File: config.mk
export PLATFORM = asap7
export DESIGN_NAME = gray_sync_capture
export DESIGN_NICKNAME = d
export VERILOG_FILES = /design/src/rtl/gray_sync_capture.sv
export SDC_FILE = /design/constraint.sdc
export NUM_CORES = 1
export LEC_CHECK = 0
export BUFFER_PORTS_ARGS = -buffer_cell BUFx2_ASAP7_75t_R
export CORE_MARGIN = 1.2
export CORE_UTILIZATION = 41
export CORNER = BC
export CTS_BUF_LIST = BUFx16f_ASAP7_75t_R
export CTS_CLUSTER_DIAMETER = 40
export DETAILED_ROUTE_END_ITERATION = 8
export GPL_ROUTABILITY_DRIVEN = 0
export REMOVE_ABC_BUFFERS = 1
export SLEW_MARGIN = 20
export SYNTH_ARGS = -nofsm -noshare
export SYNTH_HDL_FRONTEND = slang
export SYNTH_SLANG_ARGS = --single-unit
File: constraint.sdc
# times in ps, capacitances in fF
create_clock -name clk -period 268 [get_ports clk]
set_input_delay 53.6 -clock clk [delete_from_list [all_inputs] [get_ports clk]]
set_output_delay 53.6 -clock clk [all_outputs]
set_load 2 [all_outputs]
File: src/rtl/gray_sync_capture.sv
// gray_sync_capture: synchronizes a Gray bus into clk, strobes each new value.
// Define GRAY_SYNC_ERRCNT_EN to add a saturating errCount of multi-bit steps.
module gray_sync_capture #(
   parameter int WIDTH       = 32,
   parameter int SYNC_STAGES = 2
) (
   input  logic             clk,
   input  logic             rst,
   input  logic [WIDTH-1:0] grayIn,
   output logic             outStrobe,
   output logic [WIDTH-1:0] dataOut,
   output logic             changeErr
`ifdef GRAY_SYNC_ERRCNT_EN
   ,
   output logic [15:0]      errCount
`endif
);

   localparam int CW = $clog2(SYNC_STAGES + 1);
   localparam logic [CW-1:0] FILL_LAST = CW'(SYNC_STAGES - 1);

   typedef enum logic [1:0] {
      FILL,
      PRIME,
      RUN
   } state_e;

   state_e           state, stateNext;
   logic [CW-1:0]    fillCnt, cntNext;
   logic [WIDTH-1:0] syncReg [SYNC_STAGES];
   logic [WIDTH-1:0] syncOut, lastGray, lastNext;
   logic [WIDTH-1:0] diff, dataNext;
   logic             multiBit, strobeNext, errNext;

   always_ff @(posedge clk) begin
      if (rst) begin
         for (int i = 0; i < SYNC_STAGES; i++) syncReg[i] <= '0;
      end else begin
         syncReg[0] <= grayIn;
         for (int i = 1; i < SYNC_STAGES; i++) syncReg[i] <= syncReg[i-1];
      end
   end

   assign syncOut  = syncReg[SYNC_STAGES-1];
   assign diff     = syncOut ^ lastGray;
   // clearing the lowest set bit leaves something only if >1 bit differs
   assign multiBit = (diff & (diff - WIDTH'(1))) != '0;

   always_comb begin
      stateNext  = state;
      cntNext    = fillCnt;
      strobeNext = 1'b0;
      errNext    = 1'b0;
      dataNext   = dataOut;
      lastNext   = lastGray;
      unique case (state)
         FILL: begin
            cntNext = fillCnt + CW'(1);
            if (fillCnt == FILL_LAST) stateNext = PRIME;
         end
         PRIME: begin
            strobeNext = 1'b1;
            dataNext   = syncOut;
            lastNext   = syncOut;
            stateNext  = RUN;
         end
         RUN: begin
            if (diff != '0) begin
               strobeNext = 1'b1;
               dataNext   = syncOut;
               lastNext   = syncOut;
               errNext    = multiBit;
            end
         end
         default: stateNext = FILL;
      endcase
   end

   always_ff @(posedge clk) begin
      if (rst) begin
         state     <= FILL;
         fillCnt   <= '0;
         outStrobe <= 1'b0;
         changeErr <= 1'b0;
         dataOut   <= '0;
         lastGray  <= '0;
      end else begin
         state     <= stateNext;
         fillCnt   <= cntNext;
         outStrobe <= strobeNext;
         changeErr <= errNext;
         dataOut   <= dataNext;
         lastGray  <= lastNext;
      end
   end

`ifdef GRAY_SYNC_ERRCNT_EN
   always_ff @(posedge clk) begin
      if (rst)
         errCount <= '0;
      else if (errNext && errCount != 16'hFFFF)
         errCount <= errCount + 16'd1;
   end
`endif

endmodule
## Word level (Yosys, flattened, before mapping)

Memories as Yosys holds them, arrays and structs flattened.
Cells that the tools add are included.

| storage, ports and cells | value |
|---|---|
| bits in registers | 38 |
| memory bits (writable) | 64 |
| memories kept | 1 |

Memories:

| name | depth | width | rd ports | clocked after memory_dff | wr ports | line | text |
|---|---|---|---|---|---|---|---|
| syncReg | 2 | 32 | 2 | 0 | 2 | 30 | `logic [WIDTH-1:0] syncReg [SYNC_STAGES];` |

| cells by class | value |
|---|---|
| $add $sub $neg | 2 |
| eq/ne operators | 5 |
| mux-type cells | 11 |
| bitwise logic cells | 6 |
| reductions and logical operators | 7 |

Operators with widths:

| kind | count |
|---|---|
| 32-bit 2-to-1 mux | 3 |
| 32-bit one-hot mux with 2 select lines | 1 |
| 32-bit nonzero test | 2 |
| 32-bit bitwise AND | 1 |
| 32-bit by 1-bit subtractor with 32-bit output (second input constant) | 1 |
| 32-bit XOR | 1 |
| 2-bit one-hot mux with 3 select lines | 1 |
| 2-bit by 1-bit equality test with 1-bit output (second input constant) | 2 |
| 1-bit 2-to-1 mux | 4 |
| 2-bit inequality test (second input constant) | 2 |
| 2-bit AND reduction | 2 |
| 3-bit OR reduction | 1 |
| 2-bit by 1-bit adder with 2-bit output (second input constant) | 1 |
| 2-bit equality test (second input constant) | 1 |
| 2-bit logical NOT | 1 |
| 2-bit 2-to-1 mux | 1 |
| 1-bit NOT | 2 |
| 1-bit OR | 2 |
| 1-bit one-hot mux with 2 select lines | 1 |
| 2-bit nonzero test | 1 |

## Depth between registers and ports, before layout

Gate-level depths: netlist of run 1.

| logic depth | value |
|---|---|
| depth after elaboration | 4 |
| gate-level depth with buffers | 9 |

## Worst setup path after synthesis of run 1

OpenSTA, ideal clock, no wires.

| timing | value |
|---|---|
| path type | register to register |
| start point | memory syncReg[1][8] (netlist: syncReg[0][40]) |
| end point | register lastGray[19] |
| arrival | 241.4 ps |
| setup slack | 11.4 ps |
| stages on the path, launching flop included | 10 |
| clock period less this slack | 256.6 ps |
| path through | DFFHQNx1 -> XOR2x2 -> OR4x1 -> OR4x1 -> OR5x1 -> AO21x2 -> BUFx12f -> BUFx12f -> NAND2x1 -> OA211x2 |

RTL lines:

| element | line | text |
|---|---|---|
| start, declared | 30 |  |
| end signal, assigned | 93 | `lastGray <= lastNext;` |
| end, declared | 31 | `logic [WIDTH-1:0] syncOut, lastGray, lastNext;` |

==> results of run 1 <==
## worst max-delay path by stage
stage | endpoint | slack (ps) | cells after the start
after floorplan | lastGray[0] | -33 | 6
after global placement | lastGray[4] | 8 | 8
after detailed placement | lastGray[31] | 5 | 8
after CTS | lastGray[31] | 8 | 8
after global routing | lastGray[5] | -1 | 8
final | lastGray[5] | 3 | 8
## report_power, final
| group | leakage, nW | total, mW | internal (mW) | switching, mW |
|---|---|---|---|---|
| Sequential | 16.5 | 0.765 | 0.709 | 0.0565 |
| Clock | 3.18 | 0.534 | 0.314 | 0.220 |
| Combinational | 26.7 | 0.753 | 0.408 | 0.345 |
| Total | 46.3 | 2.05 | 1.43 | 0.622 |
## synthesized netlist by cell type, drive strengths merged
cell / n
AO222: 1
AO221: 3
XOR2: 31
AND3: 3
DFFHQN: 102
OA31: 5
NOR2: 35
OR3: 10
OR5: 5
INV: 39
OAI21: 1
AO21: 2
NOR3: 1
BUF: 18
AND2: 37
OR4: 15
OA211: 35
OA22: 2
NAND2: 33
OR2: 6
OA21: 10
AND5: 1
XNOR2: 7
## kinds of logic (layout without fill, tap and decap cells)
logic type | count (synthesis) | after routing | share of synthesized area [%]
AO/OA/AOI/OAI | 59 | 59 | 12.3
buffers and inverters | 57 | 136 | 6.20
AND/OR/NAND/NOR | 146 | 146 | 22.0
XOR/XNOR | 38 | 38 | 10.1
flip-flops | 102 | 102 | 49.4
## state kept, by name, indices dropped and copies added, names as in the netlist
name / flops
syncReg: 64
lastGray: 32
fillCnt: 2
state: 2
changeErr: 1
outStrobe: 1
## final cells by class
cell class / instances / share of cell area (%)
timing repair buffer: 82 / 9.05
inverter: 39 / 2.42
clock buffer: 9 / 4.10
multi-input combinational: 243 / 38.0
tap: 88 / 3.64
sequential: 102 / 42.2
clock inverter: 6 / 0.559
## timing repair
item	CTS	global route
endpoints found under the hold margin	0	0
endpoints found under the setup margin	0	14
setup buffers	0	2
resized for setup	0	1
## metal layers
layer / part of all wire, % / vias to the layer above
M7: 0 / -
M6: 0 / 0
M5: 5.2 / 0
M4: 7.3 / 54
M3: 48 / 131
M2: 39 / 1837
M1: - / 1473
## critical path, cell delays in order, from the launching register on
cell,delay (ps)
DFFHQNx1,42
XOR2x2,25
OR4x1,34
OR4x1,32
OR5x1,35
AO21x2,23
BUFx10,21
NAND2x1,12
OA211x2,20
==> flow_summary.ini, run 1 <==
[grt]
grt_max_degree = 49
grtUsagem3_pct = 11.2
use_m2_pct = 12.0
grt.busiest_layer = M2
use_m4_pct = 2.56
grt_pass1_vias = 3528
gr-total-overflow = 0
grt_usage_pct = 5.82
grt_pass1_wl_mm = 1.57

[critical_path]
cp_max_fo = 28
critical_path_arrival_ps = 292
critPathLaunchType = register
crit_type = reg2reg
rrSetupSlack_ps = 3
rr_startpoint = syncReg[0][41]
critical_path_required_ps = 295
reg2reg_to = lastGray[5]
r2r.worst_path.cells = 8
cp-startpoint = syncReg[0][41]
critPathCaptureType = register

[yosys]
synth_cell_type_count = 27
synth_top_area_share_pct = 49.4
synth.area.top_cells = DFFHQNx1, XOR2x2, OA211x2, AND2x2, NOR2x1
syn-cell-area_sq_um = 60.2
yosys_register_bits = 102
synth_cells = 402
avgSynthCellArea_sq_um = 0.150
yosysWarnings = 1
synth_top_cell_by_area = DFFHQNx1
yosysSeqAreaShare_pct = 49.4

[route]
ant_nets = 0
dr.pass1.iters = 3
wl_per_cell_microns = 1.67
vias = 3495
via_per_inst = 6.14
drc = 0
wl_m4_microns = 69
wl_m3_microns = 459
drt-initial-drc-count = 105
wl_microns = 951
m2Wirelength_microns = 372

[placed_design]
port-buffer-count = 67
dpl_cell_area_sq_um = 66.9
hpwl_microns = 697
numPlacedInstances = 552
pre_cts_ws_ps = 5.44

[finish]
layout_common_cells = DFFHQNx1, BUFx2, INVx1
fin_nets = 511
stdcell_count = 569
regArea_sq_um = 29.7
multiInputGateArea_sq_um = 26.7
drive_gt1_share_pct = 48.0
fill_cells = 732
area_growth_pct = 16.9
finish.instance_area_sq_um = 70.4
final_common_cell = DFFHQNx1
post-route-util_pct = 49.2
diodes = 0

[floorplan]
ios = 68
dieArea_sq_um = 211
initial_utilization_pct = 42.1
fp.coreArea_sq_um = 143
rows = 44
die_y_microns = 14.5
die_x_microns = 14.5

[clocking]
cts_tree = built
clk_pin_slew_worst_paths_ps = 11
hold_buffers = 0
htreeDepth = 3
cts_sinks = 102
insertion_delay_ps = 38
cts_root_buf = BUFx16f
cts_buffers = 9
cts.path.max_buffers = 2

[sta]
rsz0062_at_grt = true
finalCritPeriodShare_pct = 98.8
worst_pin_slew_ps = 113
fin_tns_setup_ps = 0
skew_ps = 4.10
setup-violations-final = 0
hold_viol_final = 0
fin_ws_ps = 3.23
timing.final.crit_period_ps = 265
clock.fmax_ghz = 3.78
maxSlewHeadroom_pct = 64.8
holdWs_ps = 26.5
slew_viol_final = 0

[power]
power_density_mw_per_mm2 = 29100
total_power_mw = 2.05
leakagePower_nw = 46.3
vdd_drop_max_mv = 5.78

[worst_hold_path]
hp-start = grayIn[13]
hp-class = in2reg
whs_path_depth = 2
min_to = syncReg[0][13]

[job]
max-cap-violations = 0

[run_status]
status = complete, no violations
Power figures use the tool's default switching activity.
==> inputs of run 2 (changes only) <==
--- a/config.mk
+++ b/config.mk
@@ -13,6 +13,7 @@
 export CTS_CLUSTER_DIAMETER = 40
 export DETAILED_ROUTE_END_ITERATION = 8
 export GPL_ROUTABILITY_DRIVEN = 0
+export PLACE_DENSITY_LB_ADDON = 0.15
 export REMOVE_ABC_BUFFERS = 1
 export SLEW_MARGIN = 20
 export SYNTH_ARGS = -nofsm -noshare
==> flow_summary.ini, run 2 (synthesized netlist as in run 1, its figures left out) <==
[run_status]
status = complete, no violations

[clocking]
cts.path.max_buffers = 2
htreeDepth = 3
hold_buffers = 0
cts_root_buf = BUFx16f
cts_tree = built
clk_pin_slew_worst_paths_ps = 11
insertion_delay_ps = 40
cts-resized-gates = 0
cts_buffers = 9
post-cts-setup-buffer-count = 0
cts_sinks = 102

[sta]
skew_ps = 4.39
finalCritPeriodShare_pct = 98.2
fin_ws_ps = 4.77
timing.final.crit_period_ps = 263
maxSlewHeadroom_pct = 67.0
setup-violations-final = 0
hold_viol_final = 0
worst_pin_slew_ps = 106
slew_viol_final = 0
clock.fmax_ghz = 3.80
rsz0062_at_grt = true

[critical_path]
cp_max_fo = 20
critPathCaptureType = register
path_buf_inv = 1
critical_path_required_ps = 297
cpLargestDelayFamily = simple AND/OR/NAND/NOR gates
crit_type = reg2reg
worstPathCellList = XOR2x2, OR4x1, OR4x1, OR5x1, AO21x2, BUFx6f, NAND2x1, OA211x2
crit_path_frequent_cell = OR4x1
critical_path_arrival_ps = 292
critPathLaunchType = register
crit_path_max_incr_delay_ps = 42
slowest_stage = DFFHQNx1

[floorplan]
fp.coreArea_sq_um = 143
dieArea_sq_um = 211
die_y_microns = 14.5
ios = 68
die_x_microns = 14.5
rows = 44
initial_utilization_pct = 42.1

[power]
power_density_mw_per_mm2 = 29200
vdd_drop_max_mv = 6.10
leakagePower_nw = 46.6

[finish]
area_growth_pct = 17.2
drive_gt1_share_pct = 48.0
diodes = 0
top_regs = syncReg (64), lastGray (32)
largest_reg_flops = 64
fin_nets = 512
regMostFlops = syncReg
finish.instance_area_sq_um = 70.6
layout_common_cells = DFFHQNx1, BUFx2, INVx1
final_common_cell = DFFHQNx1

[placed_design]
port-buffer-count = 67
pre_cts_ws_ps = 5.00
hpwl_microns = 688
dpl_cell_area_sq_um = 67.3

[route]
wl_microns = 953
dr.pass1.iters = 3
drt-initial-drc-count = 138
drc = 0
wl_per_cell_microns = 1.67
ant_nets = 0
vias = 3453
via_per_inst = 6.05

[grt]
grt_usage_pct = 5.73
grt_max_degree = 70
grt_pass1_vias = 3421
gr-total-overflow = 0
grt_pass1_wl_mm = 1.54

[job]
max-cap-violations = 0

[worst_hold_path]
hp-class = in2reg
run 2: cell count changes in the layout (fill, tap and decap cells not counted):
cell	delta
INVx5	-1
BUFx3	-1
INVx3	+2
BUFx10	-1
INVx2	-1
BUFx6f	+3
INVx1	+1
run 2: layer usage:
metal	part of all wire (%)	wire, microns	global-route usage [%]
M7	0	0	0
M6	0	0	0
M5	4.7	45	2.31
M4	6.9	66	2.87
M3	46	438	10.8
M2	42	403	12.1
run 2: cell type report:
class                           instances  area (sq um)
Clock inverter                          7         0.423
Fill cell                             714          72.5
Tap cell                               88          2.57
Timing Repair Buffer                   83          6.52
Sequential cell                       102          29.7
Multi-Input combinational cell        243          26.7
Inverter                               39          1.71
Clock buffer                            9          2.89
run 2: worst paths after layout:
check / cells after the start / endpoint / start / slack, ps
worst max-delay path: 8 / lastGray[2] / syncReg[0][40] / 5
worst min-delay path: 2 / syncReg[0][20] / grayIn[20] / 25
worst max register to register: 8 / lastGray[2] / syncReg[0][40] / 5
worst min register to register: 1 / syncReg[0][36] / syncReg[0][4] / 32
run 2: power breakdown:
part	internal, mW	switching, mW	leakage, nW
Sequential	0.708	0.0537	16.5
Clock	0.314	0.222	3.18
Combinational	0.415	0.352	26.9
run 2: stage by stage:
stage	setup TNS (ps)	instances	power (mW)	hold slack (ps)	utilization [%]
floorplan	-1063	384	1.39	32.4	-
global placement	0	555	1.54	32.9	47.0
detailed placement	0	555	1.55	33.0	47.0
CTS	0	571	2.08	23.5	49.3
global route	-0.252	571	2.13	22.8	49.3
finish	0	571	2.06	25.3	49.3
==> inputs of run 3 (changes only) <==
==> constraint.sdc (replaced) <==
# times in ps, capacitances in fF
create_clock -name clk -period 280 [get_ports clk]
set_input_delay 56 -clock clk [delete_from_list [all_inputs] [get_ports clk]]
set_output_delay 56 -clock clk [all_outputs]
set_load 2 [all_outputs]
==> flow_summary.ini, run 3 (synthesized netlist as in run 1, its figures left out) <==
[critical_path]
r2r.worst_path.cells = 8
rrSetupSlack_ps = 13
critPathLaunchType = register
reg2reg_to = lastGray[27]
rr_startpoint = syncReg[0][40]
crit_type = reg2reg
cp_max_fo = 16
critPathCaptureType = register
critical_path_arrival_ps = 294
critical_path_required_ps = 307

[placed_design]
dpl_cell_area_sq_um = 67.1
pre_cts_ws_ps = 6.69
hpwl_microns = 693
port-buffer-count = 67

[grt]
grt_pass1_wl_mm = 1.56
grt_pass1_vias = 3532
grt_usage_pct = 5.81
gr-total-overflow = 0
grt_max_degree = 70

[power]
power_density_mw_per_mm2 = 28400
leakagePower_nw = 46.7
vdd_drop_max_mv = 5.77

[sta]
rsz0062_at_grt = false
maxSlewHeadroom_pct = 65.8
holdWs_ps = 27.3
fin_tns_setup_ps = 0
clock.fmax_ghz = 3.75
worst_pin_slew_ps = 109
skew_ps = 5.54
fin_ws_ps = 13.1
setup-violations-final = 0
timing.final.crit_period_ps = 267
hold_viol_final = 0
slew_viol_final = 0
finalCritPeriodShare_pct = 95.3

[floorplan]
fp.coreArea_sq_um = 143
ios = 68
die_y_microns = 14.5
dieArea_sq_um = 211
rows = 44
initial_utilization_pct = 42.1
die_x_microns = 14.5

[route]
via_per_inst = 6.15
m2Wirelength_microns = 394
drt-initial-drc-count = 85
wl_microns = 956
wl_m3_microns = 445
routed.top_layer = M5
drc = 0
wl_m4_microns = 65
vias = 3497
ant_nets = 0
dr.pass1.iters = 3
wl_per_cell_microns = 1.68

[clocking]
insertion_delay_ps = 40
cts_sinks = 102
cts_buffers = 9
cts_tree = built
cts_root_buf = BUFx16f
cts.path.max_buffers = 2
htreeDepth = 3
clk_pin_slew_worst_paths_ps = 10

[finish]
regMostFlops = syncReg
drive_gt1_share_pct = 48.2
diodes = 0
top_regs = syncReg (64), lastGray (32)
finish.instance_area_sq_um = 70.7
fin_nets = 511
area_growth_pct = 17.4
layout_common_cells = DFFHQNx1, BUFx2, INVx1
final_common_cell = DFFHQNx1
largest_reg_flops = 64

[worst_hold_path]
whs_path_depth = 2
hp-start = grayIn[13]
min_to = syncReg[0][13]
hp-class = in2reg

[job]
max-cap-violations = 0

[run_status]
status = complete, no violations
-- run 3: cell count changes in the layout (fill, tap and decap cells not counted) --
cell / change
BUFx16f: +1
INVx3: -2
INVx2: +2
INVx1: -2
BUFx3: -1
-- run 3: how the worst max path moves through the flow --
stage,startpoint,endpoint,slack (ps),cells after the start
detailed placement,syncReg[0][40],lastGray[11],7,8
global route,lastGray[11],lastGray[25],9,8
floorplan,syncReg[0][40],lastGray[0],-21,6
CTS,syncReg[0][40],lastGray[9],9,8
finish,syncReg[0][40],lastGray[27],13,8
global placement,syncReg[0][40],lastGray[9],10,8
-- run 3: critical path: stages, from the launching register on --
cell      delay, ps
DFFHQNx1         42
XOR2x2           25
OR4x1            34
OR4x1            33
OR5x1            35
AO21x2           28
BUFx6f           20
NAND2x1          10
OA211x2          20
-- run 3: area by class of cell --
class,count,area (sq um)
fill,742,72.4
sequential,102,29.7
multi-input combinational,243,26.7
timing repair buffer,82,6.43
clock buffer,10,3.21
tap,88,2.57
inverter,39,1.71
clock inverter,5,0.306
-- run 3: repair_timing --
action / 4_1_cts / 5_1_grt
setup endpoints to repair: 0 / 2
setup buffers: 0 / 1
resized for setup: 0 / 0
hold endpoints to repair: 0 / 0
hold buffers: 0 / 0
-- run 3: stage by stage --
stage | util [%] | cells | total power, mW
floorplan | - | 384 | 1.33
global placement | 46.9 | 553 | 1.47
detailed placement | 46.9 | 553 | 1.48
CTS | 49.4 | 568 | 2.02
global route | 49.4 | 569 | 2.07
finish | 49.4 | 569 | 2.00
-- run 3: routing by layer --
layer | vias to the layer above | GRT usage [%]
M1 | 1473 | -
M2 | 1841 | 12.1
M3 | 132 | 11.0
M4 | 51 | 2.48
M5 | 0 | 2.92
M6 | 0 | 0
M7 | - | 0
-- run 3: report_power, final --
| group | total [mW] | internal, mW | switching [mW] |
|---|---|---|---|
| Combinational | 0.732 | 0.395 | 0.336 |
| Sequential | 0.731 | 0.678 | 0.0529 |
| Clock | 0.541 | 0.330 | 0.212 |
| Total | 2.00 | 1.40 | 0.601 |
